[config.mk]
export PLATFORM = asap7
export DESIGN_NAME = alu_mul_sequencer
export DESIGN_NICKNAME = d
export VERILOG_FILES = /design/src/rtl/alu_mul_sequencer.sv
export SDC_FILE = /design/constraint.sdc
export NUM_CORES = 1
export LEC_CHECK = 0
export BUFFER_PORTS_ARGS = -buffer_cell BUFx2_ASAP7_75t_R
export CAP_MARGIN = 20
export CORE_MARGIN = 2
export CORE_UTILIZATION = 50
export CORNER = BC
export CTS_CLUSTER_DIAMETER = 30
export DETAILED_ROUTE_END_ITERATION = 8
export PLACE_DENSITY_LB_ADDON = 0.05
export SLEW_MARGIN = 20
export SYNTH_ARGS = -nofsm -noshare
export SYNTH_HDL_FRONTEND = slang
export SYNTH_SLANG_ARGS = --single-unit
[constraint.sdc]
# times in ps, capacitances in fF
create_clock -name clk -period 324 [get_ports clk]
set_input_delay 32.4 -clock clk [delete_from_list [all_inputs] [get_ports clk]]
set_output_delay 32.4 -clock clk [all_outputs]
set_load 2 [all_outputs]
[src/rtl/alu_mul_sequencer.sv]
// alu_mul_sequencer
// Multi-cycle 16-bit multiplier controller placed upstream of a combinational
// ALU. The product's low 16 bits are built MSB-first from ALU ADD operations
// only: every multiplier bit doubles the accumulator (acc+acc), and every set
// bit adds the multiplicand (acc+a). All sums wrap mod 2^16.
//
// Build option: MUL_EARLY_EXIT_EN
//   undefined : fixed BITS-step walk, latency BITS + popcount(b).
//   defined   : the walk starts at the highest set bit of b, and b==0
//               finishes on the accept edge with a zero product.
//
// state | meaning
// ------+-----------------------------------------------------------
// IDLE  | ready for a command, ALU held on the side-effect-free opcode
// DBL   | acc <= acc + acc for multiplier bit idx
// ADD   | acc <= acc + a_r, because multiplier bit idx is set
// DONE  | product and flags held until the result handshake
module alu_mul_sequencer #(
  parameter int          BITS     = 16,
  parameter logic [2:0]  IDLE_OPC = 3'b100
) (
  input  logic        clk,
  input  logic        rst_n,
  input  logic        in_valid,
  output logic        in_ready,
  input  logic [15:0] in_a,
  input  logic [15:0] in_b,
  output logic        out_valid,
  input  logic        out_ready,
  output logic [15:0] out_p,
  output logic        out_zer,
  output logic        out_neg,
  output logic [15:0] alu_n,
  output logic [15:0] alu_m,
  output logic        alu_c,
  output logic [2:0]  alu_opc,
  input  logic [15:0] alu_f,
  input  logic        alu_zer,
  input  logic        alu_neg
);

  localparam logic [2:0]  OPC_ADD  = 3'b000;
  localparam logic [3:0]  IDX_TOP  = 4'(BITS - 1);
  localparam logic [15:0] B_MASK   = 16'((17'h1 << BITS) - 17'h1);

  typedef enum logic [1:0] {
    S_IDLE = 2'd0,
    S_DBL  = 2'd1,
    S_ADD  = 2'd2,
    S_DONE = 2'd3
  } state_t;

  state_t      state;
  state_t      state_nx;

  logic [15:0] a_r;
  logic [15:0] b_r;
  logic [15:0] acc;
  logic [3:0]  idx;

  logic        accept;
  logic        idx_zero;
  logic        cur_bit;
  logic [15:0] b_in_m;
  logic [3:0]  idx_load;

  assign accept   = in_valid && (state == S_IDLE);
  assign idx_zero = (idx == 4'd0);
  assign cur_bit  = b_r[idx];
  assign b_in_m   = in_b & B_MASK;
  assign out_p    = acc;

`ifdef MUL_EARLY_EXIT_EN
  // Index of the highest set bit among the multiplier bits that are walked.
  function automatic logic [3:0] msb_index(input logic [15:0] v);
    logic [3:0] r;
    r = 4'd0;
    for (int i = 0; i < BITS; i++) begin
      if (v[i]) r = 4'(i);
    end
    return r;
  endfunction

  // A zero multiplier skips the walk entirely.
  logic b_in_zero;
  assign b_in_zero = (b_in_m == 16'h0000);
  assign idx_load  = msb_index(b_in_m);
`else
  assign idx_load  = IDX_TOP;
`endif

  // State register.
  always_ff @(posedge clk or negedge rst_n) begin
    if (!rst_n) begin
      state <= S_IDLE;
    end else begin
      state <= state_nx;
    end
  end

  // Next-state decode.
  always_comb begin
    state_nx = state;
    case (state)
      S_IDLE: begin
        if (accept) begin
`ifdef MUL_EARLY_EXIT_EN
          state_nx = b_in_zero ? S_DONE : S_DBL;
`else
          state_nx = S_DBL;
`endif
        end
      end
      S_DBL: begin
        if (cur_bit) begin
          state_nx = S_ADD;
        end else if (idx_zero) begin
          state_nx = S_DONE;
        end
      end
      S_ADD: begin
        state_nx = idx_zero ? S_DONE : S_DBL;
      end
      S_DONE: begin
        if (out_ready) begin
          state_nx = S_IDLE;
        end
      end
      default: state_nx = S_IDLE;
    endcase
  end

  // Handshake outputs and ALU operand/opcode drive.
  always_comb begin
    in_ready  = (state == S_IDLE);
    out_valid = (state == S_DONE);
    alu_opc   = IDLE_OPC;
    alu_m     = 16'h0000;
    alu_n     = 16'h0000;
    alu_c     = 1'b0;
    case (state)
      S_DBL: begin
        alu_opc = OPC_ADD;
        alu_m   = acc;
        alu_n   = acc;
      end
      S_ADD: begin
        alu_opc = OPC_ADD;
        alu_m   = acc;
        alu_n   = a_r;
      end
      default: ;
    endcase
  end

  // Operand capture, accumulator/flag write-back from the ALU, bit index walk.
  always_ff @(posedge clk or negedge rst_n) begin
    if (!rst_n) begin
      a_r     <= 16'h0000;
      b_r     <= 16'h0000;
      acc     <= 16'h0000;
      idx     <= 4'd0;
      out_zer <= 1'b0;
      out_neg <= 1'b0;
    end else begin
      case (state)
        S_IDLE: begin
          if (accept) begin
            a_r <= in_a;
            b_r <= b_in_m;
            acc <= 16'h0000;
            idx <= idx_load;
`ifdef MUL_EARLY_EXIT_EN
            if (b_in_zero) begin
              out_zer <= 1'b1;
              out_neg <= 1'b0;
            end
`endif
          end
        end
        S_DBL: begin
          acc     <= alu_f;
          out_zer <= alu_zer;
          out_neg <= alu_neg;
          if (!cur_bit && !idx_zero) begin
            idx <= idx - 4'd1;
          end
        end
        S_ADD: begin
          acc     <= alu_f;
          out_zer <= alu_zer;
          out_neg <= alu_neg;
          if (!idx_zero) begin
            idx <= idx - 4'd1;
          end
        end
        default: ;
      endcase
    end
  end

endmodule

# Word-level counts from Yosys, hierarchy flattened
# Cells that the tools add are included.
word_totals:
  ram_bits: 0
  ff_bits: 56
  output_inout_bits: 56
  latch_bits: 0
  n_memories: 0
  romBits: 0
  in_bits: 54
classes:
  n_div: 0
  order_cmp: 1
  n_bitwise: 0
  mul: 0
  muxes: 17
  n_shift: 0
  n_addsub: 1
  n_eq_ne: 8
  n_reduce_logical: 13
op_table:
  columns: ["operator", "count"]
  rows:
  - ["$pmux 16 s2", 2]
  - ["$mux 16", 2]
  - ["$mux 4", 3]
  - ["$pmux 4 s3", 1]
  - ["$mux 2", 5]
  - ["$pmux 2 s4", 1]
  - ["$lt 4x5->1 const B", 1]
  - ["$bmux 1 s4", 1]
  - ["$eq 2x2->1 const B", 2]
  - ["$logic_not 4->1", 1]
  - ["$ne 2x1->1 const B", 2]
  - ["$ne 2x2->1 const B", 2]
  - ["$reduce_and 2->1", 2]
  - ["$reduce_and 4->1", 1]
  - ["$sub 4x1->4 const B", 1]
  - ["$mux 3", 1]
  - ["$ne 3x3->1 const B", 1]
  - ["$reduce_and 3->1", 1]
  - ["$reduce_bool 3->1", 1]
  - ["$eq 2x1->1 const B", 1]
  - ["$logic_and 1x1->1", 2]
  - ["$logic_not 1->1", 2]
  - ["$logic_not 2->1", 1]
  - ["$reduce_bool 2->1", 1]
  - ["other kinds (2)", 2]

# Depth between registers and ports, before layout
# Gate-level depths: netlist of the first run.
depth:
  word_depth: 6
  ltp_mapped: 8

# Least setup slack after synthesis of the first run
# OpenSTA, ideal clock, no wires.
synth_path:
  path_kind: "reg2reg"
  from: "reg idx[0]"
  to: "reg idx[3]"
  stages_incl_launch_ff: 8
  setup_time_ps: 5.7
  t_required_ps: 318.3
  n_path_buf: 1
  arrival_ps: 205.4
  synth_period_minus_slack_ps: 211.0
  path_slack_ps: 113.0
  cell_sequence: "DFFASRHQNx1 BUFx6f NAND2x1 OA211x2 OA33x2 AO22x2 OA211x2 OR3x2"
synth_via:
  elab_chain_len: 6
  word_cells_on_any_way: 13
  classes_between: "add/sub: 1; eq/ne: 2; mux: 5; reduce/logical: 5"
synth_lines:
  columns: ["element", "line_no", "rtl"]
  rows:
  - ["start, declared", "59", "logic [3:0] idx;"]
  - ["start signal, assigned", "172", "idx <= idx_load;"]
  - ["start signal, assigned", "186", "idx <= idx - 4'd1;"]
  - ["start signal, assigned", "194", "idx <= idx - 4'd1;"]
  - ["$bmux 1 s4", "69", "assign cur_bit = b_r[idx];"]
  - ["$mux 1 (implied by the code)", "69", null]
  - ["$logic_not 1->1", "185", "if (!cur_bit && !idx_zero) begin"]
  - ["$logic_and 1x1->1", "185", null]
  - ["$ne 2x2->1 (no source line)", null, null]
  - ["$reduce_and 4->1 (no source line)", null, null]
# Several ways; a longest one is shown, not always the timed one. The select of a mux whose other input is x is not followed.
# A chain may end at the register's enable or synchronous reset.

# Worst setup path in the final report of the first run
layout_path:
  from: "reg state[0]"
  to: "out alu_n[7]"
layout_via:
  elab_chain_len: 2
  word_cells_on_any_way: 3
  classes_between: "eq/ne: 2; mux: 1"
layout_lines:
  columns: ["element", "line_no", "rtl"]
  rows:
  - ["start, declared", "53", "state_t state;"]
  - ["start signal, assigned", "97", "state <= state_nx;"]
  - ["$eq 2x2->1 or $eq 2x1->1 (tied branches)", "141", "case (state)"]
  - ["$pmux 16 s2 (*)", "141", null]
  - ["end, declared", "33", "output logic [15:0] alu_n,"]
# Every way passes the cells marked *; elsewhere a longest branch is shown, timed or not.

==> impl_metrics.json, run 1 <==
{
  "status": "completed",
  "p_leak_nw": 26.2,
  "wirelength_um": 1050,
  "syn_inst": 293,
  "drtIter0Drc": 81,
  "io_buffers": 106,
  "seqPwrFrac": 0.352,
  "drc": 0,
  "ant_nets": 0,
  "ios": 110,
  "ys_seq_area_frac": 0.495,
  "dpl.hpwl_um": 778,
  "cp_cell_sequence": "INVx1 > OR2x2 > BUFx3 > OAI22x1 > BUFx2",
  "p_sw_frac": 0.423,
  "intPower_w": 0.000910,
  "power_density_mw_per_mm2": 27000,
  "die_x_um": 13.3,
  "synth_area_um2": 42.9,
  "finalNetCount": 551,
  "slew_headroom": 0.404,
  "cts_setup_buffers": 0,
  "ys.warnings.count": 1,
  "crit_path_top_delay_cell": "DFFASRHQNx1",
  "period_share": 0.816,
  "grt_pass1_vias": 3384,
  "p_comb_frac": 0.566,
  "path_clk_slew_ps": 36,
  "layout_common_cells": "BUFx2 (162), DFFASRHQNx1 (56), TIEHIx1 (56)",
  "rsz0062_at_grt": "false",
  "critical-path-max-stage-delay_ps": 64,
  "final_hold_viol_count": 0,
  "endpoint_kind": "output port",
  "cts-root-buf": "BUFx2",
  "die_area_um2": 176,
  "synth_comb_area_leader": "compound AO/OA/AOI/OAI gates",
  "power_w": 0.00158,
  "synth_top_area_share": 0.495,
  "setup_viol": 0,
  "synth_cell_type_count": 29,
  "finClkSkew_ps": 4.67,
  "via_per_inst": 6.03,
  "tns_ps": 0,
  "htree_num_levels": 2,
  "cp-start-kind": "flop",
  "r2r-start": "idx[0]",
  "start_util": 0.524,
  "finalCriticalPeriod_ps": 264,
  "ctsLongestPathBuffers": 2,
  "cp.buffers_inverters": 3,
  "fin_cells": 564,
  "synthAdderAreaFrac": 0,
  "clkPwrFrac": 0.082,
  "synthXorXnorAreaFrac": 0,
  "synth_compound_area_frac": 0.260,
  "synthTopCellsByArea": "DFFASRHQNx1 (49%), AO21x1 (7.5%), NOR2x1 (6.7%)",
  "die_h_um": 13.3,
  "tightest_slew_ps": 191,
  "vias": 3402,
  "grt_usage": 0.0711,
  "grt_pass1_wl_um": 1670,
  "crit_arrival_ps": 232,
  "maxCapViolCount": 0,
  "gr-total-overflow": 0,
  "crit_type": "flop to output port",
  "synth_seq_cells": 56,
  "cp_max_fo": 20,
  "synthToLayoutAreaGrowth_pct": 36.0,
  "min_path_type": "primary input to flop",
  "dp_cells": 506,
  "cts.sinks": 56,
  "postSynthAreaPerCell_um2": 0.146,
  "cp-startpoint": "state[0]",
  "cts_tree": "built",
  "required_ps": 292,
  "firstDrtPassIters": 4,
  "placed_area_um2": 54.0,
  "cp_top_family": "buffers and inverters",
  "antenna_cells": 0,
  "ir_drop_mv": 7.08,
  "grt_max_degree": 57,
  "drive_gt1_frac": 0.426,
  "synth_top_cell_by_area": "DFFASRHQNx1",
  "numCtsBuffers": 5,
  "place_congestion": 0.566,
  "fmax_mhz": 3780,
  "final_common_cell": "BUFx2",
  "synth_simple_gate_area_frac": 0.167,
  "wire_per_inst_um": 1.86,
  "rows": 33,
  "min-delay-start": "out_ready",
  "core_um2": 81.8,
  "switchingPower_w": 0.000668,
  "drv_slew": 0,
  "clock_latency_ps": 43,
  "design_area_um2": 58.3
}
-- flip-flops by register name, summed over array words and instances (netlist names) --
register / cells
state: 2
b_r: 16
a_r: 16
out_neg: 1
out_zer: 1
idx: 4
out_p: 16
-- through the flow --
stage                      util  hold WS (ps)  setup WS [ps]
after CTS                 0.713          4.22           60.3
after global routing      0.713          1.85           50.4
after floorplan               -          15.5            113
final                     0.713          4.58           59.7
after detailed placement  0.660          47.3           86.3
after global placement    0.660          47.1           89.5
-- per-layer routing --
metal	routed length (µm)	share of wire	global-route usage
M2	365	0.35	0.140
M3	496	0.47	0.142
M5	62	0.059	0.0267
M7	0	0	0
M4	123	0.12	0.0408
M6	0	0	0
-- layout make-up --
| cell class | instances | area [µm²] |
|---|---|---|
| clock buffers | 7 | 0.671 |
| clock inverters | 1 | 0.0729 |
| fillers | 456 | 23.4 |
| inverters | 34 | 1.50 |
| multi-input cells | 178 | 18.3 |
| flip-flops and latches | 56 | 21.2 |
| well taps | 66 | 1.92 |
| tie cells | 59 | 2.58 |
| repair buffers | 163 | 12.0 |
-- power by group through the flow --
| stage | Sequential (W) | Clock, W | Combinational (W) |
|---|---|---|---|
| CTS | 0.000555 | 0.000132 | 0.000899 |
| global route | 0.000564 | 0.000137 | 0.000938 |
| floorplan | 0.000536 | 0 | 0.000700 |
| finish | 0.000555 | 0.000129 | 0.000893 |
| global placement | 0.000561 | 0 | 0.000874 |
| detailed placement | 0.000564 | 0 | 0.000882 |
-- Yosys cell counts, drive strengths merged --
| library cell | n |
|---|---|
| DFFASRHQN | 56 |
| AO21 | 37 |
| INV | 34 |
| NOR2 | 33 |
| BUF | 23 |
| AND2 | 18 |
| AO22 | 17 |
| NAND2 | 17 |
| OAI22 | 16 |
| OA211 | 10 |
| OAI21 | 6 |
| AND3 | 4 |
| OR2 | 4 |
| OA21 | 3 |
| AND4 | 2 |
| AOI211 | 2 |
| AOI21 | 2 |
| OA33 | 2 |
| OR3 | 2 |
| AND5 | 1 |
| AO221 | 1 |
| AOI22 | 1 |
| TIEHI | 1 |
| TIELO | 1 |
-- path summary, 6_finish.rpt --
check	to	slack [ps]	cells past startpoint
worst max-delay path	alu_n[7]	60	5
worst min-delay path	state[0]	5	3
worst max register to register	idx[3]	84	7
worst min register to register	b_r[13]	54	2
max in group asynchronous	b_r[7]	261	1
min in group asynchronous	a_r[6]	16	1
-- kinds of logic (layout without fill, tap and decap cells) --
kind of cell / count (synthesis) / in the layout
and+or+nand+nor: 81 / 81
DFF: 56 / 56
buffers and inverters: 57 / 205
AOI/OAI and AO/OA: 97 / 97
other: 2 / 59
-- worst min-delay path, cell delays in order --
cell	delay, ps
BUFx2	10
AND2x2	15
OAI21x1	7
-- repair_timing --
item | CTS | global route
hold buffers | 50 | 0
resized for setup | 0 | 0
hold endpoints to repair | 50 | 0
(Power assumes the default switching activity.)
==> inputs of run 2 (changes only) <==
- ABC_AREA: default -> 1
- CORE_UTILIZATION: 50 -> 48
- clock period: 324 -> 240 ps (I/O delays scaled with it)
==> impl_metrics.json, run 2 <==
{
  "crit_type": "flop to output port",
  "cts.sinks": 56,
  "status": "completed",
  "syn_inst": 346,
  "min_path_type": "primary input to flop",
  "grt_pass1_wl_um": 1800,
  "register_area_um2": 21.2,
  "design_area_um2": 64.4,
  "synth_top_area_share": 0.448,
  "postSynthAreaPerCell_um2": 0.137,
  "timing.rr.end": "out_p[14]",
  "drive_gt1_frac": 0.391,
  "antenna_cells": 0,
  "post-synth-top-count-cell": "DFFASRHQNx1",
  "required_ps": 216,
  "drc": 0,
  "synthTopCellsByArea": "DFFASRHQNx1 (45%), AO22x1 (8.9%), NOR2x1 (5.5%)",
  "ys.warnings.count": 1,
  "wirelength_um": 1160,
  "setup_viol": 0,
  "ant_nets": 0,
  "layout_common_cells": "BUFx2 (182), DFFASRHQNx1 (56), TIEHIx1 (56)",
  "synth_commonest_cells": "DFFASRHQNx1 (56), INVx1 (54), AO22x1 (32), NOR2x1 (30), NAND2x1 (29)",
  "firstDrtPassIters": 3,
  "start_util": 0.493,
  "cp-startpoint": "state[0]",
  "path_clk_slew_ps": 39,
  "maxCapViolCount": 0,
  "numCtsBuffers": 5,
  "cp-endpoint": "alu_m[15]",
  "via_per_inst": 6.02,
  "grt_usage": 0.0693,
  "period_share": 0.972,
  "finalNetCount": 629,
  "finClkSkew_ps": 6.37,
  "endpoint_kind": "output port",
  "ctsLongestPathBuffers": 2,
  "ios": 110,
  "synth_seq_cells": 56,
  "tns_ps": 0,
  "crit_arrival_ps": 209,
  "rsz0062_at_grt": "true",
  "place_congestion": 0.548,
  "fmax_mhz": 4290,
  "wire_per_inst_um": 1.79,
  "r2r-start": "state[0]",
  "synth_flop_cell": "DFFASRHQNx1",
  "final_hold_viol_count": 0,
  "p_leak_nw": 29.2,
  "die_x_um": 13.9,
  "synth_cell_type_count": 22,
  "synth_top_cell_by_area": "DFFASRHQNx1",
  "dp_cells": 567,
  "final_common_cell": "BUFx2",
  "placed_area_um2": 58.4,
  "gr-total-overflow": 0,
  "core_um2": 96.1,
  "clock_latency_ps": 46,
  "drtIter0Drc": 75,
  "tightest_slew_ps": 190,
  "grt_max_degree": 57,
  "r2r.worst_path.cells": 5,
  "drv_slew": 0,
  "fillCellCount": 566,
  "cp-start-kind": "flop",
  "fin_cells": 648,
  "ys_seq_area_frac": 0.448,
  "ir_drop_mv": 10.4,
  "multiInputGateArea_um2": 21.1,
  "regToRegSetupSlack_ps": 14,
  "synth_area_um2": 47.4,
  "cts_tree": "built",
  "slew_headroom": 0.406,
  "dpl.hpwl_um": 860,
  "vias": 3904,
  "power_density_mw_per_mm2": 36300,
  "finalCriticalPeriod_ps": 233,
  "cts-root-buf": "BUFx2",
  "cp_max_fo": 19,
  "synthToLayoutAreaGrowth_pct": 36.0,
  "grt_pass1_vias": 3575,
  "die_area_um2": 194,
  "htree_num_levels": 2,
  "async_flop_share": 1.00,
  "rows": 36,
  "die_h_um": 13.9,
  "io_buffers": 106
}
[run 2: final cells by class]
cell class | instances | share of cell area
flip-flops and latches | 56 | 0.329
multi-input cells | 204 | 0.327
repair buffers | 190 | 0.220
inverters | 59 | 0.0419
tie cells | 59 | 0.0400
well taps | 72 | 0.0326
clock buffers | 5 | 0.00566
clock inverters | 3 | 0.00339
[run 2: power breakdown]
part           leakage, nW  switching, W  total [W]  internal [W]
Sequential            6.49      0.000115   0.000706      0.000591
Clock                0.364      0.000115   0.000152     0.0000366
Combinational         22.3      0.000857    0.00148      0.000623
[run 2: timing repair]
action	4_1_cts	5_1_grt
resized for setup	3	1
pin swaps	0	1
hold buffers	59	12
endpoints found under the setup margin	16	16
endpoints found under the hold margin	51	12
setup buffers	0	2
[run 2: per-layer routing]
layer / track usage / vias up / wire, µm
M6: 0 / 0 / 0
M3: 0.138 / 245 / 563
M1: - / 1517 / -
M7: 0 / - / 0
M2: 0.157 / 2082 / 430
M4: 0.0213 / 60 / 108
M5: 0.0210 / 0 / 59
[run 2: how the worst min path moves through the flow]
stage | startpoint | cells after the start | to | slack, ps
final | in_b[10] | 3 | b_r[10] | 0.6
after floorplan | rst_n | 0 | a_r[0] | 7
after detailed placement | alu_zer | 2 | out_zer | 39
after CTS | alu_f[12] | 3 | out_p[12] | 0.1
after global placement | alu_zer | 2 | out_zer | 39
after global routing | in_b[11] | 3 | b_r[11] | 0.08
[run 2: logic make-up after synthesis]
family                 after synthesis  share of synthesized area
and+or+nand+nor                     97                      0.191
DFF                                 56                      0.448
other                                2                    0.00185
buffers and inverters               84                      0.106
AOI/OAI and AO/OA                  107                      0.253
[run 2: through the flow]
step | power (W) | util | hold slack [ps] | worst slack [ps]
after global routing | 0.00244 | 0.671 | 0.0794 | -3.91
after detailed placement | 0.00216 | 0.608 | 39.2 | 33.7
after global placement | 0.00215 | 0.608 | 39.3 | 35.4
after floorplan | 0.00188 | - | 7.10 | 37.4
after CTS | 0.00233 | 0.659 | 0.139 | 3.99
final | 0.00234 | 0.671 | 0.567 | 6.68
[run 2: worst max-delay path, stage by stage, from the launching register on]
cell and delay (ps):
DFFASRHQNx1 58, INVx1 16, NOR2x1 13, NOR2x1 20, BUFx6f 24, NOR2x1 11
BUFx2 17
==> inputs of run 3 (changes only) <==
- PLACE_DENSITY: default -> 0.89
- PLACE_DENSITY_LB_ADDON: 0.05 -> default
==> impl_metrics.json, run 3 (same netlist as run 2, synthesis figures left out) <==
{
  "placed_area_um2": 58.3,
  "io_buffers": 106,
  "endpoint_kind": "flop",
  "crit_arrival_ps": 263,
  "via_per_inst": 6.23,
  "fin_cells": 648,
  "power_density_mw_per_mm2": 36800,
  "grt_usage": 0.0718,
  "dp_cells": 567,
  "p_leak_nw": 29.1,
  "slew_headroom": 0.404,
  "ir_drop_mv": 13.6,
  "finalCriticalPeriod_ps": 232,
  "cp.buffers_inverters": 3,
  "dpl.hpwl_um": 894,
  "path_clk_slew_ps": 37,
  "power_w": 0.00237,
  "synthToLayoutAreaGrowth_pct": 35.8,
  "cp_cell_sequence": "BUFx3 > BUFx3 > AND3x1 > NOR2x1 > INVx1 > AO22x1",
  "cts-root-buf": "BUFx2",
  "min_path_type": "primary input to flop",
  "fillCellCount": 429,
  "status": "completed",
  "tns_ps": 0,
  "drc": 0,
  "clock_latency_ps": 44,
  "fmax_mhz": 4310,
  "register_area_um2": 21.2,
  "die_area_um2": 194,
  "maxCapViolCount": 0,
  "drtIter0Drc": 128,
  "start_util": 0.493,
  "design_area_um2": 64.4,
  "cp-start-kind": "flop",
  "gr-total-overflow": 0,
  "antenna_cells": 0,
  "grt_max_degree": 57,
  "htree_num_levels": 2,
  "multiInputGateArea_um2": 21.0,
  "period_share": 0.968,
  "rsz0062_at_grt": "false",
  "vias": 4039,
  "critical-path-max-stage-delay_ps": 54,
  "drive_gt1_frac": 0.389,
  "setup_viol": 0,
  "finalNetCount": 629,
  "place_congestion": 0.546,
  "layout_common_cells": "BUFx2 (182), DFFASRHQNx1 (56), TIEHIx1 (56)",
  "wire_per_inst_um": 1.98,
  "ios": 110,
  "final_hold_viol_count": 0,
  "drv_slew": 0,
  "numCtsBuffers": 5,
  "final_util": 0.670,
  "cp_max_fo": 20,
  "rows": 36,
  "ctsLongestPathBuffers": 2,
  "wirelength_um": 1280,
  "cts.sinks": 56,
  "firstDrtPassIters": 4,
  "die_h_um": 13.9,
  "core_um2": 96.1,
  "grt_pass1_vias": 3689,
  "cts_tree": "built",
  "cp_top_family": "buffers and inverters",
  "crit_type": "flop to flop",
  "crit_path_top_delay_cell": "INVx1",
  "cp_common_cell": "BUFx3",
  "finClkSkew_ps": 4.79,
  "die_x_um": 13.9,
  "tightest_slew_ps": 191,
  "ant_nets": 0,
  "required_ps": 271,
  "final_common_cell": "BUFx2",
  "grt_pass1_wl_um": 1860
}
run 3: cell count changes in the layout (fill, tap and decap cells not counted), sizes merged:
cell,delta
INV,-1
BUF,+1
run 3: repair_timing:
item | CTS | global route
setup buffers | 2 | 1
hold endpoints to repair | 51 | 18
resized for setup | 0 | 3
hold buffers | 52 | 18
setup endpoints to repair | 16 | 16
gates cloned | 0 | 0
run 3: worst reg2reg max path, delay by kind of cell (launching register included):
kind            cells  stage delay [ps]
compound gates      1               30
buf+inv             3               85
flops               1               53
simple gates        2               52
run 3: final timing paths:
| check | from | to | slack, ps | cells past startpoint |
|---|---|---|---|---|
| worst min register to register | a_r[4] | a_r[4] | 48 | 2 |
| worst max-delay path | state[1] | out_p[1] | 8 | 6 |
| max in group asynchronous | rst_n | state[0] | 186 | 1 |
| worst min-delay path | in_b[15] | b_r[15] | 3 | 3 |
| worst max register to register | state[1] | out_p[1] | 8 | 6 |
| min in group asynchronous | rst_n | out_p[7] | 5 | 1 |
run 3: final cells by class:
type / instances / area share
tie cells: 59 / 0.0401
clock inverters: 2 / 0.00294
clock buffers: 6 / 0.00679
flip-flops and latches: 56 / 0.330
inverters: 59 / 0.0419
well taps: 72 / 0.0326
repair buffers: 190 / 0.219
multi-input cells: 204 / 0.327
run 3: report_power, final:
part	total, W	switching [W]	internal, W
logic	0.00149	0.000866	0.000624
clock network	0.000155	0.000114	0.0000411
registers	0.000723	0.000133	0.000591
run 3: per-stage QoR:
stage / hold slack, ps / setup slack (ps)
after CTS: 0.0358 / 2.97
after global placement: 39.1 / 27.8
after global routing: 0.111 / 1.23
after floorplan: 7.10 / 37.4
final: 2.52 / 7.77
after detailed placement: 39.2 / 24.0
run 3: per-layer routing:
metal / global-route usage / vias to the layer above / routed length [µm]
M1: - / 1517 / -
M2: 0.159 / 2136 / 433
M3: 0.148 / 342 / 631
M4: 0.0250 / 44 / 170
M5: 0.0173 / 0 / 44
M6: 0 / 0 / 0
M7: 0 / - / 0
